### config.mk
export PLATFORM = asap7
export DESIGN_NAME = seq_pattern_tx
export DESIGN_NICKNAME = d
export VERILOG_FILES = /design/src/rtl/seq_pattern_tx.sv
export SDC_FILE = /design/constraint.sdc
export NUM_CORES = 1
export LEC_CHECK = 0
export BUFFER_PORTS_ARGS = -buffer_cell BUFx2_ASAP7_75t_R
export CAP_MARGIN = 25
export CORE_ASPECT_RATIO = 0.8
export CORE_MARGIN = 1
export CORE_UTILIZATION = 52
export CORNER = BC
export CTS_BUF_LIST = BUFx16f_ASAP7_75t_R
export DETAILED_ROUTE_END_ITERATION = 7
export GPL_ROUTABILITY_DRIVEN = 1
export HOLD_SLACK_MARGIN = 3.0
export PLACE_DENSITY = 0.74
export SYNTH_ARGS = -nofsm -noshare
export SYNTH_HDL_FRONTEND = slang
export SYNTH_SLANG_ARGS = --single-unit
### constraint.sdc
# times in ps, capacitances in fF
create_clock -name clk -period 205 [get_ports clk]
set_clock_uncertainty 10 [all_clocks]
set_input_delay 10.25 -clock clk [delete_from_list [all_inputs] [get_ports clk]]
set_output_delay 10.25 -clock clk [all_outputs]
set_load 2 [all_outputs]
### src/rtl/seq_pattern_tx.sv
// Serial pattern transmitter: sends PATTERN MSB first, repeat_cnt times, with gap_len
// idle cycles between repetitions. Start/busy/done handshake plus synchronous abort.
module seq_pattern_tx #(
   parameter int unsigned             PAT_W   = 4,
   parameter logic [PAT_W-1:0]        PATTERN = 4'b1011,
   parameter int unsigned             CNT_W   = 8,
   parameter int unsigned             GAP_W   = 4
) (
   input  logic             clk,
   input  logic             reset,
   input  logic             start,
   input  logic [CNT_W-1:0] repeat_cnt,
   input  logic [GAP_W-1:0] gap_len,
   input  logic             abort,
   output logic             dout,
   output logic             dout_valid,
   output logic             busy,
   output logic             done
);

   localparam int unsigned      IDX_W    = (PAT_W > 1) ? $clog2(PAT_W) : 1;
   localparam logic [IDX_W-1:0] LAST_IDX = IDX_W'(PAT_W - 1);

   typedef enum logic [1:0] {
      IDLE  = 2'd0,
      SHIFT = 2'd1,
      GAP   = 2'd2,
      DONE  = 2'd3
   } state_t;

   state_t           state, state_nxt;
   logic [IDX_W-1:0] bit_idx, bit_idx_nxt;
   logic [CNT_W-1:0] rep_left, rep_left_nxt;
   logic [GAP_W-1:0] gap_left, gap_left_nxt;
   logic [GAP_W-1:0] gap_q, gap_q_nxt;
   logic             dout_nxt, dout_valid_nxt, busy_nxt, done_nxt;
   logic             accept_c;

   assign accept_c = start && (repeat_cnt != '0);

   // State and registered outputs
   always_ff @(posedge clk or negedge reset) begin
      if (!reset) begin
         state      <= IDLE;
         bit_idx    <= '0;
         rep_left   <= '0;
         gap_left   <= '0;
         gap_q      <= '0;
         dout       <= 1'b0;
         dout_valid <= 1'b0;
         busy       <= 1'b0;
         done       <= 1'b0;
      end else begin
         state      <= state_nxt;
         bit_idx    <= bit_idx_nxt;
         rep_left   <= rep_left_nxt;
         gap_left   <= gap_left_nxt;
         gap_q      <= gap_q_nxt;
         dout       <= dout_nxt;
         dout_valid <= dout_valid_nxt;
         busy       <= busy_nxt;
         done       <= done_nxt;
      end
   end

   // Next state; rep_left holds repetitions still owed including the one on the wire
   always_comb begin
      state_nxt      = state;
      bit_idx_nxt    = bit_idx;
      rep_left_nxt   = rep_left;
      gap_left_nxt   = gap_left;
      gap_q_nxt      = gap_q;
      dout_nxt       = 1'b0;
      dout_valid_nxt = 1'b0;
      busy_nxt       = 1'b0;
      done_nxt       = 1'b0;

      case (state)
         IDLE, DONE: begin
            if (accept_c) begin
               state_nxt      = SHIFT;
               bit_idx_nxt    = LAST_IDX;
               rep_left_nxt   = repeat_cnt;
               gap_q_nxt      = gap_len;
               dout_nxt       = PATTERN[PAT_W-1];
               dout_valid_nxt = 1'b1;
               busy_nxt       = 1'b1;
            end else begin
               state_nxt = IDLE;
            end
         end

         SHIFT: begin
            if (abort) begin
               state_nxt    = IDLE;
               rep_left_nxt = '0;
               gap_left_nxt = '0;
            end else if (bit_idx != '0) begin
               bit_idx_nxt    = bit_idx - IDX_W'(1);
               dout_nxt       = PATTERN[bit_idx_nxt];
               dout_valid_nxt = 1'b1;
               busy_nxt       = 1'b1;
            end else if (rep_left > CNT_W'(1)) begin
               rep_left_nxt = rep_left - CNT_W'(1);
               busy_nxt     = 1'b1;
               if (gap_q == '0) begin
                  bit_idx_nxt    = LAST_IDX;
                  dout_nxt       = PATTERN[PAT_W-1];
                  dout_valid_nxt = 1'b1;
               end else begin
                  state_nxt    = GAP;
                  gap_left_nxt = gap_q;
               end
            end else begin
               state_nxt    = DONE;
               rep_left_nxt = '0;
               done_nxt     = 1'b1;
            end
         end

         GAP: begin
            if (abort) begin
               state_nxt    = IDLE;
               rep_left_nxt = '0;
               gap_left_nxt = '0;
            end else if (gap_left == GAP_W'(1)) begin
               state_nxt      = SHIFT;
               gap_left_nxt   = '0;
               bit_idx_nxt    = LAST_IDX;
               dout_nxt       = PATTERN[PAT_W-1];
               dout_valid_nxt = 1'b1;
               busy_nxt       = 1'b1;
            end else begin
               gap_left_nxt = gap_left - GAP_W'(1);
               busy_nxt     = 1'b1;
            end
         end

         default: state_nxt = IDLE;
      endcase
   end

endmodule

### asap7_excerpts/config.mk
# Some lines of asap7/config.mk
# The design's config.mk overrides what is set with ?=.
export DONT_USE_CELLS          = *x1p*_ASAP7* *xp*_ASAP7*
export DONT_USE_CELLS          += SDF* ICG*
export IO_PLACER_H             ?= M4
export IO_PLACER_V             ?= M5
export MIN_ROUTING_LAYER       ?= M2
export MIN_CLK_ROUTING_LAYER   ?= M4
export MAX_ROUTING_LAYER       ?= M7
### asap7_excerpts/tech.lef
# Some lines of asap7/lef/asap7_tech_1x_201209.lef
LAYER M2
  TYPE ROUTING ;
  DIRECTION HORIZONTAL ;
  WIDTH 0.018 ;
  PITCH 0.045 0.036 ;
END M2
LAYER M3
  TYPE ROUTING ;
  DIRECTION VERTICAL ;
  PITCH 0.036 ;
  WIDTH 0.018 ;
END M3
LAYER M4
  TYPE ROUTING ;
  DIRECTION HORIZONTAL ;
  PITCH 0.048 ;
  WIDTH 0.024 ;
END M4
LAYER M5
  TYPE ROUTING ;
  DIRECTION VERTICAL ;
  PITCH 0.048 ;
  WIDTH 0.024 ;
END M5
LAYER M6
  TYPE ROUTING ;
  DIRECTION HORIZONTAL ;
  PITCH 0.064 ;
  WIDTH 0.032 ;
END M6
LAYER M7
  TYPE ROUTING ;
  DIRECTION VERTICAL ;
  PITCH 0.064 ;
  WIDTH 0.032 ;
  TYPE ROUTING ;
  DIRECTION VERTICAL ;
END M7
# Some lines of asap7/lef/asap7sc7p5t_28_R_1x_220121a.lef
SITE asap7sc7p5t
  CLASS CORE ;
  SIZE 0.054 BY 0.270 ;
END asap7sc7p5t
### asap7_excerpts/setRC.tcl
# Some lines of asap7/setRC.tcl
# Resistance in kohm and capacitance in fF, per um of wire. Final timing uses extracted values instead.
set_layer_rc -layer M2 -resistance 4.62311E-02 -capacitance 1.84542E-01
set_layer_rc -layer M3 -resistance 3.63251E-02 -capacitance 1.53955E-01
set_layer_rc -layer M4 -resistance 2.03083E-02 -capacitance 1.89434E-01
set_layer_rc -layer M5 -resistance 1.93005E-02 -capacitance 1.71593E-01
set_layer_rc -layer M6 -resistance 1.18619E-02 -capacitance 1.76146E-01
set_layer_rc -layer M7 -resistance 1.25311E-02 -capacitance 1.47030E-01
set_wire_rc -signal -resistance 3.23151E-02 -capacitance 1.73323E-01
set_wire_rc -clock -resistance 5.13971E-02 -capacitance 1.44549E-01
### asap7_excerpts/cells.lib
/* An excerpt, not the whole library; the values are those that the flow read. It holds, for a
   selection of cell families, the type with the most instances after synthesis of run 1. It also
   covers part of the worst setup path after layout of run 1. Delay tables are given for some arcs
   of that path, cut to the rows and columns near its slews and loads. Where several tables fit an
   arc's edges, the slowest sets its delay; tables that set no delay on this path are left out. The
   other tables are samples, cut to their first index points. All files have the units and
   conditions of the first. Other cells, attributes and tables are omitted. */
/* asap7/lib/NLDM/asap7sc7p5t_AO_RVT_FF_nldm_211120.lib.gz */
library (asap7sc7p5t_AO_RVT_FF_nldm_211120) {
  delay_model : table_lookup;
  capacitive_load_unit (1,ff);
  leakage_power_unit : "1pW";
  time_unit : "1ps";
  voltage_unit : "1V";
  input_threshold_pct_fall : 50;
  input_threshold_pct_rise : 50;
  nom_temperature : 0;
  nom_voltage : 0.77;
  output_threshold_pct_fall : 50;
  output_threshold_pct_rise : 50;
  slew_lower_threshold_pct_fall : 10;
  slew_lower_threshold_pct_rise : 10;
  slew_upper_threshold_pct_fall : 90;
  slew_upper_threshold_pct_rise : 90;
  operating_conditions (PVT_0P77V_0C) {
    process : 1;
    temperature : 0;
    voltage : 0.77;
  }
  lu_table_template (delay_template_7x7_x1) {
    variable_1 : input_net_transition;
    variable_2 : total_output_net_capacitance;
  }
  power_lut_template (power_template_7x7_x1) {
    variable_1 : input_transition_time;
    variable_2 : total_output_net_capacitance;
  }
  cell (AO21x1_ASAP7_75t_R) {
    area : 0.08748;
    leakage_power () {
      value : 82.0151;
    }
    pin (Y) {
      direction : output;
      function : "(A1 * A2) + (B)";
      timing () {
        related_pin : "B";
        timing_sense : positive_unate;
        timing_type : combinational;
        when : "(!A1 * A2)";
        cell_fall (delay_template_7x7_x1) {
          index_1 ("40, 80");
          index_2 ("0.72, 1.44, 2.88");
          values ( \
            "21.4145, 23.7052, 27.5874", \
            "26.231, 28.6314, 32.6428" \
          );
        }
      }
      internal_power () {
        related_pin : "B";
        when : "(!A1 * !A2)";
        rise_power (power_template_7x7_x1) {
          index_1 ("5, 10, 20");
          index_2 ("0.72, 1.44, 2.88");
          values ( \
            "0.124563, 0.130423, 0.135505", \
            "0.118582, 0.123404, 0.128664", \
            "0.11508, 0.119451, 0.125006" \
          );
        }
      }
    }
    pin (A1) {
      direction : input;
      capacitance : 0.620008;
      rise_capacitance : 0.620008;
      fall_capacitance : 0.611597;
    }
    pin (A2) {
      direction : input;
      capacitance : 0.634173;
      rise_capacitance : 0.634173;
      fall_capacitance : 0.634001;
    }
    pin (B) {
      direction : input;
      capacitance : 0.634463;
      rise_capacitance : 0.626818;
      fall_capacitance : 0.634463;
    }
  }
  cell (AO32x1_ASAP7_75t_R) {
    area : 0.11664;
    pin (Y) {
      direction : output;
      function : "(A1 * A2 * A3) + (B1 * B2)";
      timing () {
        related_pin : "B1";
        timing_sense : positive_unate;
        timing_type : combinational;
        when : "(A1 * A2 * !A3 * B2)";
        cell_fall (delay_template_7x7_x1) {
          index_1 ("5, 10");
          index_2 ("0.72, 1.44");
          values ( \
            "20.4311, 22.8672", \
            "21.7358, 24.1981" \
          );
        }
      }
    }
    pin (A1) {
      direction : input;
      capacitance : 0.555933;
      rise_capacitance : 0.551033;
      fall_capacitance : 0.555933;
    }
    pin (A2) {
      direction : input;
      capacitance : 0.469737;
      rise_capacitance : 0.469737;
      fall_capacitance : 0.466388;
    }
    pin (A3) {
      direction : input;
      capacitance : 0.517448;
      rise_capacitance : 0.517448;
      fall_capacitance : 0.513832;
    }
    pin (B1) {
      direction : input;
      capacitance : 0.485909;
      rise_capacitance : 0.485159;
      fall_capacitance : 0.485909;
    }
    pin (B2) {
      direction : input;
      capacitance : 0.443089;
      rise_capacitance : 0.443089;
      fall_capacitance : 0.437955;
    }
  }
  cell (AOI221x1_ASAP7_75t_R) {
    area : 0.20412;
    pin (Y) {
      direction : output;
      function : "(!A1 * !B1 * !C) + (!A1 * !B2 * !C) + (!A2 * !B1 * !C) + (!A2 * !B2 * !C)";
      timing () {
        related_pin : "A2";
        timing_sense : negative_unate;
        timing_type : combinational;
        when : "(A1 * !B1 * !B2 * !C)";
        cell_fall (delay_template_7x7_x1) {
          index_1 ("10, 20");
          index_2 ("1.44, 2.88, 5.76");
          values ( \
            "16.335, 22.3587, 34.0506", \
            "18.2836, 24.2842, 35.9946" \
          );
        }
      }
    }
    pin (A1) {
      direction : input;
      capacitance : 0.975663;
      rise_capacitance : 0.958602;
      fall_capacitance : 0.975663;
    }
    pin (A2) {
      direction : input;
      capacitance : 0.929709;
      rise_capacitance : 0.919729;
      fall_capacitance : 0.929709;
    }
    pin (B1) {
      direction : input;
      capacitance : 0.978058;
      rise_capacitance : 0.962469;
      fall_capacitance : 0.978058;
    }
    pin (B2) {
      direction : input;
      capacitance : 0.937198;
      rise_capacitance : 0.927948;
      fall_capacitance : 0.937198;
    }
    pin (C) {
      direction : input;
      capacitance : 0.953341;
      rise_capacitance : 0.953341;
      fall_capacitance : 0.952166;
    }
  }
}
/* asap7/lib/NLDM/asap7sc7p5t_INVBUF_RVT_FF_nldm_220122.lib.gz */
library (asap7sc7p5t_INVBUF_RVT_FF_nldm_211120) {
  lu_table_template (delay_template_7x7_x1) {
    variable_1 : input_net_transition;
    variable_2 : total_output_net_capacitance;
  }
  cell (BUFx3_ASAP7_75t_R) {
    area : 0.08748;
    pin (Y) {
      direction : output;
      function : "A";
      timing () {
        related_pin : "A";
        timing_sense : positive_unate;
        timing_type : combinational;
        cell_fall (delay_template_7x7_x1) {
          index_1 ("20, 40, 80");
          index_2 ("1.44, 2.88, 5.76");
          values ( \
            "16.8735, 18.4813, 21.196", \
            "21.4569, 23.1935, 26.0286", \
            "27.9178, 29.7985, 32.795" \
          );
        }
      }
    }
    pin (A) {
      direction : input;
      capacitance : 0.693513;
      rise_capacitance : 0.693366;
      fall_capacitance : 0.693513;
    }
  }
  cell (INVx1_ASAP7_75t_R) {
    area : 0.04374;
    leakage_power () {
      value : 32.6162;
    }
    pin (Y) {
      direction : output;
      function : "!A";
      timing () {
        related_pin : "A";
        timing_sense : negative_unate;
        timing_type : combinational;
        cell_rise (delay_template_7x7_x1) {
          index_1 ("5, 10");
          index_2 ("2.88, 5.76");
          values ( \
            "10.9386, 18.4988", \
            "12.5882, 20.1878" \
          );
        }
      }
    }
    pin (A) {
      direction : input;
      capacitance : 0.683716;
      rise_capacitance : 0.683678;
      fall_capacitance : 0.683716;
    }
  }
}
/* asap7/lib/NLDM/asap7sc7p5t_SIMPLE_RVT_FF_nldm_211120.lib.gz */
library (asap7sc7p5t_SIMPLE_RVT_FF_nldm_250407) {
  lu_table_template (delay_template_7x7) {
    variable_1 : input_net_transition;
    variable_2 : total_output_net_capacitance;
  }
  cell (AND2x2_ASAP7_75t_R) {
    area : 0.08748;
    pin (Y) {
      direction : output;
      function : "(A * B)";
      timing () {
        related_pin : "A";
        timing_sense : positive_unate;
        timing_type : combinational;
        cell_rise (delay_template_7x7) {
          index_1 ("20, 40");
          index_2 ("1.44, 2.88, 5.76, 11.52");
          values ( \
            "17.3846, 19.9057, 24.2429, 32.1739", \
            "19.8962, 22.4671, 26.8813, 34.9042" \
          );
        }
      }
    }
    pin (A) {
      direction : input;
      capacitance : 0.565527;
      rise_capacitance : 0.565527;
      fall_capacitance : 0.554236;
    }
    pin (B) {
      direction : input;
      capacitance : 0.577011;
      rise_capacitance : 0.576139;
      fall_capacitance : 0.577011;
    }
  }
}
/* asap7/lib/NLDM/asap7sc7p5t_SEQ_RVT_FF_nldm_220123.lib */
library (asap7sc7p5t_SEQ_RVT_FF_nldm_220123) {
  lu_table_template (delay_template_7x7) {
    variable_1 : input_net_transition;
    variable_2 : total_output_net_capacitance;
  }
  power_lut_template (passive_power_template_7x1) {
    variable_1 : input_transition_time;
  }
  cell (DFFASRHQNx1_ASAP7_75t_R) {
    area : 0.37908;
    leakage_power () {
      value : 190.671;
    }
    pin (QN) {
      direction : output;
      function : "IQN";
      timing () {
        related_pin : "CLK";
        timing_sense : non_unate;
        timing_type : rising_edge;
        cell_fall (delay_template_7x7) {
          index_1 ("5, 10");
          index_2 ("1.44, 2.88, 5.76");
          values ( \
            "40.4407, 46.7566, 56.3899", \
            "41.9779, 48.2945, 57.9249" \
          );
        }
      }
    }
    pin (CLK) {
      direction : input;
      capacitance : 0.503152;
      rise_capacitance : 0.503152;
      fall_capacitance : 0.502958;
      internal_power () {
        when : "(!D * !RESETN * !SETN * !QN)";
        rise_power (passive_power_template_7x1) {
          index_1 ("5, 10");
          values ( \
            "0.3345, 0.32966" \
          );
        }
      }
    }
    pin (D) {
      direction : input;
      capacitance : 0.623429;
      rise_capacitance : 0.623429;
      fall_capacitance : 0.620511;
    }
    pin (RESETN) {
      direction : input;
      capacitance : 0.802909;
      rise_capacitance : 0.802909;
      fall_capacitance : 0.800303;
    }
    pin (SETN) {
      direction : input;
      capacitance : 1.16446;
      rise_capacitance : 1.16211;
      fall_capacitance : 1.16446;
    }
    ff (IQN,IQNN) {
      clear : "!SETN";
      clocked_on : "CLK";
      next_state : "!D";
      preset : "!RESETN";
    }
  }
}
Word level (Yosys, flattened, before mapping)
Cells that the tools add are included.

Register bits: 24. Bits of input ports: 16. Output and inout bits: 4. Logic and storage cells: 93.

Add/subtract/negate cells: 3. $lt $le $gt $ge: 2. Eq/ne operators: 16. Multiplexer cells: 51. Reductions and logical operators: 12.

Operators by type and width (number): $mux 8 (5); $mux 2 (13); $mux 4 (6); $pmux 8 s3 (1); $mux 1 (19); $ne 3x3->1 const B (6); $pmux 2 s3 (2); $ne 2x2->1 const B (5); $pmux 1 s3 (3); $gt 8x1->1 const B (1); $pmux 4 s2 (1); $reduce_bool 8->1 (1); $sub 8x1->8 const B (1); $reduce_and 3->1 (2); $reduce_and 6->1 (1); $eq 2x2->1 const B (2); $eq 4x1->1 const B (1); $logic_not 4->1 (1); $ne 4x4->1 const B (1); $reduce_and 4->1 (1); $reduce_bool 2->1 (2); $sub 4x1->4 const B (1); $lt 2x3->1 const B (1); $bmux 1 s2 (1); other kinds (6) (6).

Longest topological paths before layout
Gate-level depths: netlist of run 1.

Word-level depth: 6. Depth in mapped cells: 7. Gate-level depth less buffers: 5.

Least setup slack after synthesis of run 1
OpenSTA, ideal clock, no wires.

Path kind: register -> register. From: register state[0]. To: register rep_left[0]. Library setup time: 14.6 ps. Data arrival time: 173.6 ps. Data required time: 180.4 ps. Setup slack: 6.7 ps. Stages on the path, launching flop included: 8. Path buffers: 2. Clock period less this slack: 198.3 ps. Cells stage by stage: DFFASRHQNx1 -> INVx1 -> AND3x1 -> BUFx3 -> AND2x2 -> BUFx6f -> AO221x1 -> OA21x2.

Longest elaborated chain between the ends: 4. Elaborated cells between the ends (all ways): 10. Classes of those cells: eq/ne (6); mux (1); reduce/logical (3).

RTL lines: from (decl) (line 31) `state_t state, state_nxt;`; from (signal assigned) (line 54) `state <= state_nxt;`; $eq 2x2->1 / $logic_not 2->1 (equally long branches) (line 78) `case (state)`; $reduce_or 2->1 (line 78); $ne 2x2->1 (no line); $reduce_and 3->1 (no line); to (signal assigned) (line 56) `rep_left <= rep_left_nxt;`; to (decl) (line 33) `logic [CNT_W-1:0] rep_left, rep_left_nxt;`.

Several ways; a longest one is shown, not always the timed one. A chain may end at the register's enable or synchronous reset.

Worst setup path after layout of run 1
From: register state[1]. To: register rep_left[7].

Same word-level chain as after synthesis.

Use of the excerpt's cells after synthesis of run 1
Cells by type: DFFASRHQNx1 (number 24, area 9.098 um^2); INVx1 (number 21, area 0.919 um^2); AO21x1 (number 19, area 1.662 um^2); AO32x1 (number 7, area 0.816 um^2); AND2x2 (number 5, area 0.437 um^2); BUFx3 (number 2, area 0.175 um^2); AOI221x1 (number 1, area 0.204 um^2); types not in the excerpt (19) (number 68, area 7.290 um^2); total (number 147, area 20.602 um^2).

Cell delays on the worst setup path of the routed design of run 1
Extracted parasitics: loads include the wires, and delays are computed at the effective capacitance, not at the whole load.

Path kind: register -> register. Clock arrival at the launching flip-flop: 28.4 ps.

Arcs: DFFASRHQNx1 (arc CLK -> QN, edge in and out rise -> fall, wire delay to the input 0.0 ps, slew at the input 8.6 ps, fanout 2, load 2.52 fF, arc delay 46.2 ps); BUFx3 (arc A -> Y, edge in and out fall -> fall, wire delay to the input 0.1 ps, slew at the input 25.4 ps, fanout 4, load 3.10 fF, arc delay 19.9 ps); INVx1 (arc A -> Y, edge in and out fall -> rise, wire delay to the input 0.2 ps, slew at the input 9.2 ps, fanout 5, load 3.58 fF, arc delay 14.1 ps); AND2x2 (arc A -> Y, edge in and out rise -> rise, wire delay to the input 0.1 ps, slew at the input 24.0 ps, fanout 5, load 4.36 fF, arc delay 22.6 ps); AOI221x1 (arc A2 -> Y, edge in and out rise -> fall, wire delay to the input 0.2 ps, slew at the input 17.6 ps, fanout 7, load 5.75 fF, arc delay 35.1 ps); AO21x1 (arc B -> Y, edge in and out fall -> fall, wire delay to the input 0.8 ps, slew at the input 63.7 ps, fanout 1, load 0.67 fF, arc delay 24.1 ps); AO32x1 (arc B1 -> Y, edge in and out fall -> fall, wire delay to the input 0.1 ps, slew at the input 8.0 ps, fanout 1, load 0.70 fF, arc delay 21.1 ps).

Data arrival time: 212.9 ps. Data required time: 219.4 ps. Setup slack: 6.5 ps.

==> results of run 1 <==
[worst paths after layout]
path                        startpoint     endpoint  slack (ps)  depth (start not counted)
max                           state[1]  rep_left[7]           7                          6
min                              reset     gap_q[1]           2                          3
max reg2reg                   state[1]  rep_left[7]           7                          6
min reg2reg                gap_left[3]  gap_left[3]          33                          1
max in group asynchronous        reset   bit_idx[1]         161                          3
min in group clk                 abort     state[1]           6                          3
[routing by layer]
layer | GRT usage | vias to the layer above | part of all wire
M7 | 0 | - | 0
M6 | 0 | 0 | 0
M5 | 0.0209 | 0 | 0.040
M4 | 0.0269 | 16 | 0.10
M3 | 0.140 | 116 | 0.47
M2 | 0.176 | 894 | 0.38
M1 | - | 638 | -
[cells in the mapped netlist]
| master | instances |
|---|---|
| DFFASRHQNx1 | 24 |
| INVx1 | 21 |
| AO21x1 | 19 |
| OA21x2 | 8 |
| AO32x1 | 7 |
| NAND2x1 | 7 |
| OR3x1 | 7 |
| AND3x1 | 6 |
| AO22x1 | 6 |
| AND2x2 | 5 |
| AND4x1 | 5 |
| NOR2x1 | 5 |
| AO221x1 | 3 |
| OA22x2 | 3 |
| OAI22x1 | 3 |
| OR2x2 | 3 |
| AOI21x1 | 2 |
| BUFx2 | 2 |
| BUFx3 | 2 |
| OA211x2 | 2 |
| OR4x1 | 2 |
| AO211x2 | 1 |
| AOI221x1 | 1 |
| BUFx6f | 1 |
| TIEHIx1 | 1 |
| XNOR2x1 | 1 |
[flip-flops by register name (all words and copies together), names as in the netlist]
| name | cells |
|---|---|
| dout_valid | 1 |
| done | 1 |
| rep_left | 8 |
| dout | 1 |
| gap_q | 4 |
| bit_idx | 2 |
| state | 2 |
| gap_left | 4 |
| busy | 1 |
[placed cells by master (no fill, tap or decap), types with 2 or more instances in the layout]
cell,instances
BUFx2,38
DFFASRHQNx1,24
TIEHIx1,24
INVx1,21
AO21x1,19
OA21x2,8
NAND2x1,7
OR3x1,7
AO32x1,7
AND3x1,6
AO22x1,6
BUFx3,6
AND4x1,5
AND2x2,5
NOR2x1,5
OR2x2,3
AO221x1,3
OA22x2,3
OAI22x1,3
BUFx16f,3
OA211x2,2
OR4x1,2
AOI21x1,2
[cell type report]
class	count	area (um2)	share of cell area
clock buffer	3	0.962	0.0361
clock inverter	1	0.0583	0.00219
inverter	21	0.919	0.0345
multi-input combinational	96	10.1	0.378
sequential	24	9.10	0.342
tap	40	1.17	0.0438
tie	24	1.05	0.0394
timing repair buffer	44	3.30	0.124
[per-stage QoR]
step	hold slack, ps	cell area (um2)
CTS	5.32	26.6
global route	7.08	26.6
floorplan	-16.7	21.6
detailed placement	13.7	24.2
finish	2.28	26.6
global placement	13.2	24.2
[worst max-delay path: stages, from the launching register on]
cell         delay (ps)
DFFASRHQNx1          46
BUFx3                20
INVx1                14
AND2x2               23
AOI221x1             35
AO21x1               24
AO32x1               21
[power by group]
part | switching [uW] | total [uW] | internal, uW
Clock | 66.3 | 202 | 135
Combinational | 327 | 667 | 340
Sequential | 78.5 | 363 | 285
Total | 471 | 1230 | 760
[logic make-up (layout without fill, tap and decap cells)]
family                    count (synthesis)  count (layout)  synth area share
AOI/OAI and AO/OA                        55              55             0.306
xor gates and xnor gates                  1               1           0.00849
buffers and inverters                    26              69            0.0672
DFF                                      24              24             0.442
other                                     1              24           0.00212
and+or+nand+nor                          40              40             0.175
==> metrics.cfg, run 1 <==
[outcome]
outcome=finished, final reports clean

[yosys]
yosysTopAreaCell=DFFASRHQNx1
yosys_warnings=1
ys_seq_area_frac=0.442
synthesis.area_um2=20.6
synth_cell_types=26
postSynthAreaPerCell_um2=0.140
yosysTopAreaCellShare=0.442
syn_inst=147
ys_seq_elements=24
yosys-top-cells-area=DFFASRHQNx1 44%, AO21x1 8.1%, INVx1 4.5%

[clock_tree]
path_clk_slew_ps=10
numCtsBuffers=3
clkSinkCount=24
ctsLongestPathBuffers=2
cts_setup_buffers=0
insertion_delay_ps=30
ctsHtreeMaxLevel=1
cts_tree=done
ctsResizeCount=0
cts_hold_buf=19
cts.root.buffer_cell=BUFx16f

[global_route]
grt_overflow=0
grt_usage=0.0737
grt_start_max_net_pins=25
grt_first_pass_wirelength_um=652
grt_pass1_vias=1430

[placed_design]
dp_slack_ps=9.49
portBuffers=19
gp_congestion=0.510
dpl.cell_count=230
dp_hpwl_um=288

[floorplanning]
fp.dieH_um=7.63
die_x_um=9.04
rows=20
dieArea_um2=69.0
initial_core_util=0.548
core_area_um2=37.6
io_pins=20

[power]
p_per_area_nw_per_um2=46300
finalPower_uw=1230
ir_drop_uv=12700
power_leakage_uw=0.0124

[routing]
first_iter_violations=34
dr_wl_m4_um=41
route.antenna.remaining_nets=0
dr.pass1.iters=3
drt-total-wl_um=398
drc=0
wl_m3_um=189
wire_per_inst_um=1.57
wl_m2_um=151
via_per_inst=6.58
dr_total_vias=1664

[worst_setup_path]
worstPathMaxFanout=7
critPathKind=reg -> reg
critical_path_required_ps=219
cp-end-kind=flop
worst_setup_path_start_kind=flop
arrival_ps=213

[sta]
fin_ws_ps=6.55
finalSetupTns_ps=0
setup_viol=0
clock.fmax_mhz=5040
fin_crit_sh=0.968
worst_slew_pin_slew_ps=84.0
layout_min_cycle_time_ps=198
slew_viol_final=0
final_hold_viol_count=0
maxSlewHeadroom=0.738
rsz0062_at_grt=false

[finish]
diodes=0
finalCoreUtilization=0.708
finalNonFillerCells=253
area_growth_pct=29.2
drive_above_1_share=0.329
fin_nets=230
filler_cell_count=181

[run]
drv_cap=0

[hold_path]
hold_path_class=in -> async

Note: power is estimated with default switching activity, not from simulation.
==> run 2: changes to the inputs <==
- CAP_MARGIN: 25 -> not set
- CORE_MARGIN: 1 -> not set
- REMOVE_ABC_BUFFERS: not set -> 1
==> metrics.cfg, run 2 (same netlist as run 1, synthesis figures left out) <==
[clock_tree]
path_clk_slew_ps=9
clkSinkCount=24
ctsResizeCount=0
cts.root.buffer_cell=BUFx16f
insertion_delay_ps=29
ctsHtreeMaxLevel=1
ctsLongestPathBuffers=2
cts_hold_buf=19
cts_setup_buffers=0
cts_tree=done
numCtsBuffers=3

[placed_design]
gp_congestion=0.511
dp_slack_ps=10.8
portBuffers=19
dp_hpwl_um=300

[worst_setup_path]
cp-end-kind=flop
critPathKind=reg -> reg
cp_slowest_cell=DFFASRHQNx1
arrival_ps=212
worstPathMaxFanout=7
critical_path_required_ps=218
max_stage_delay_ps=46
crit_chain=BUFx3 > INVx1 > AND2x2 > AOI221x1 > AO21x1 > AO32x1
worst_setup_path_start_kind=flop

[finish]
drive_above_1_share=0.325
layout_common_cells=38 x BUFx2, 24 x DFFASRHQNx1, 24 x TIEHIx1, 21 x INVx1, 19 x AO21x1
diodes=0
multi_input_comb_area_um2=10.1
area_growth_pct=28.9
regArea_um2=9.10
filler_cell_count=212
largest_register_ffs=8
finalCoreUtilization=0.706
top_regs=rep_left (8), gap_left (4), gap_q (4)
top_register=rep_left
final_common_cell=BUFx2
fin_nets=230

[routing]
route.antenna.remaining_nets=0
wire_per_inst_um=1.61
dr_wl_m4_um=42
drt-total-wl_um=405
wl_m3_um=198
via_per_inst=6.59
dr_total_vias=1661
drc=0
first_iter_violations=70
wl_m2_um=157
dr.pass1.iters=3

[sta]
fin_ws_ps=6.41
final_hold_viol_count=0
layout_min_cycle_time_ps=199
slew_viol_final=0
fin_crit_sh=0.969
maxSlewHeadroom=0.759
rsz0062_at_grt=false
clock.fmax_mhz=5040
holdWs_ps=4.93
worst_slew_pin_slew_ps=77.2
setup_viol=0

[floorplanning]
core_area_um2=37.6
fp.dieH_um=7.63
dieArea_um2=69.0
die_x_um=9.04
initial_core_util=0.548
rows=20
io_pins=20

[outcome]
outcome=finished, final reports clean

[power]
ir_drop_uv=13500
power_leakage_uw=0.0123
p_per_area_nw_per_um2=46200

[run]
drv_cap=0

[global_route]
grt_pass1_vias=1541
grt_start_max_net_pins=25
grt_first_pass_wirelength_um=671
grt_usage=0.0767
grt_overflow=0

[hold_path]
hold_path_class=in -> async

==> run 2: final cells by class <==
cell class,instances,area share
clock buffers,3,0.0362
inverters,21,0.0346
multi-input cells,96,0.379
flip-flops and latches,24,0.342
well taps,40,0.0439
tie cells,24,0.0395
repair buffers,44,0.124
==> run 2: routing by layer <==
layer,part of all wire,track usage,up-vias
M2,0.39,0.183,892
M5,0.020,0.0120,0
M6,0,0,0
M4,0.10,0.0263,16
M7,0,0,-
M3,0.49,0.154,115
M1,-,-,638
==> run 2: path summary, 6_finish.rpt <==
path / startpoint / endpoint / slack [ps] / depth (start not counted)
max: state[1] / rep_left[7] / 6 / 6
min: reset / gap_q[1] / 5 / 3
max reg2reg: state[1] / rep_left[7] / 6 / 6
min reg2reg: gap_left[3] / gap_left[3] / 32 / 1
max in group asynchronous: reset / done / 162 / 3
min in group clk: abort / state[1] / 6 / 3
==> run 2: worst max-delay path, delay by kind of cell (launching register included) <==
kind	cells	cell delay, ps
buffers and inverters	2	34
AO/OA/AOI/OAI	3	79
flip-flops	1	46
AND/OR/NAND/NOR	1	22
==> run 2: stage by stage <==
step / power, uW / setup TNS [ps] / area [um2] / cells
detailed placement: 1020 / 0 / 24.2 / 230
global placement: 1010 / 0 / 24.2 / 230
floorplan: 900 / -165 / 21.1 / 165
CTS: 1220 / 0 / 26.6 / 252
global route: 1260 / 0 / 26.6 / 252
finish: 1230 / 0 / 26.6 / 252
==> run 2: where the power goes <==
part	switching [uW]	total [uW]	internal (uW)
sequential	79.2	364	285
clock	62.7	196	134
combinational	326	666	340
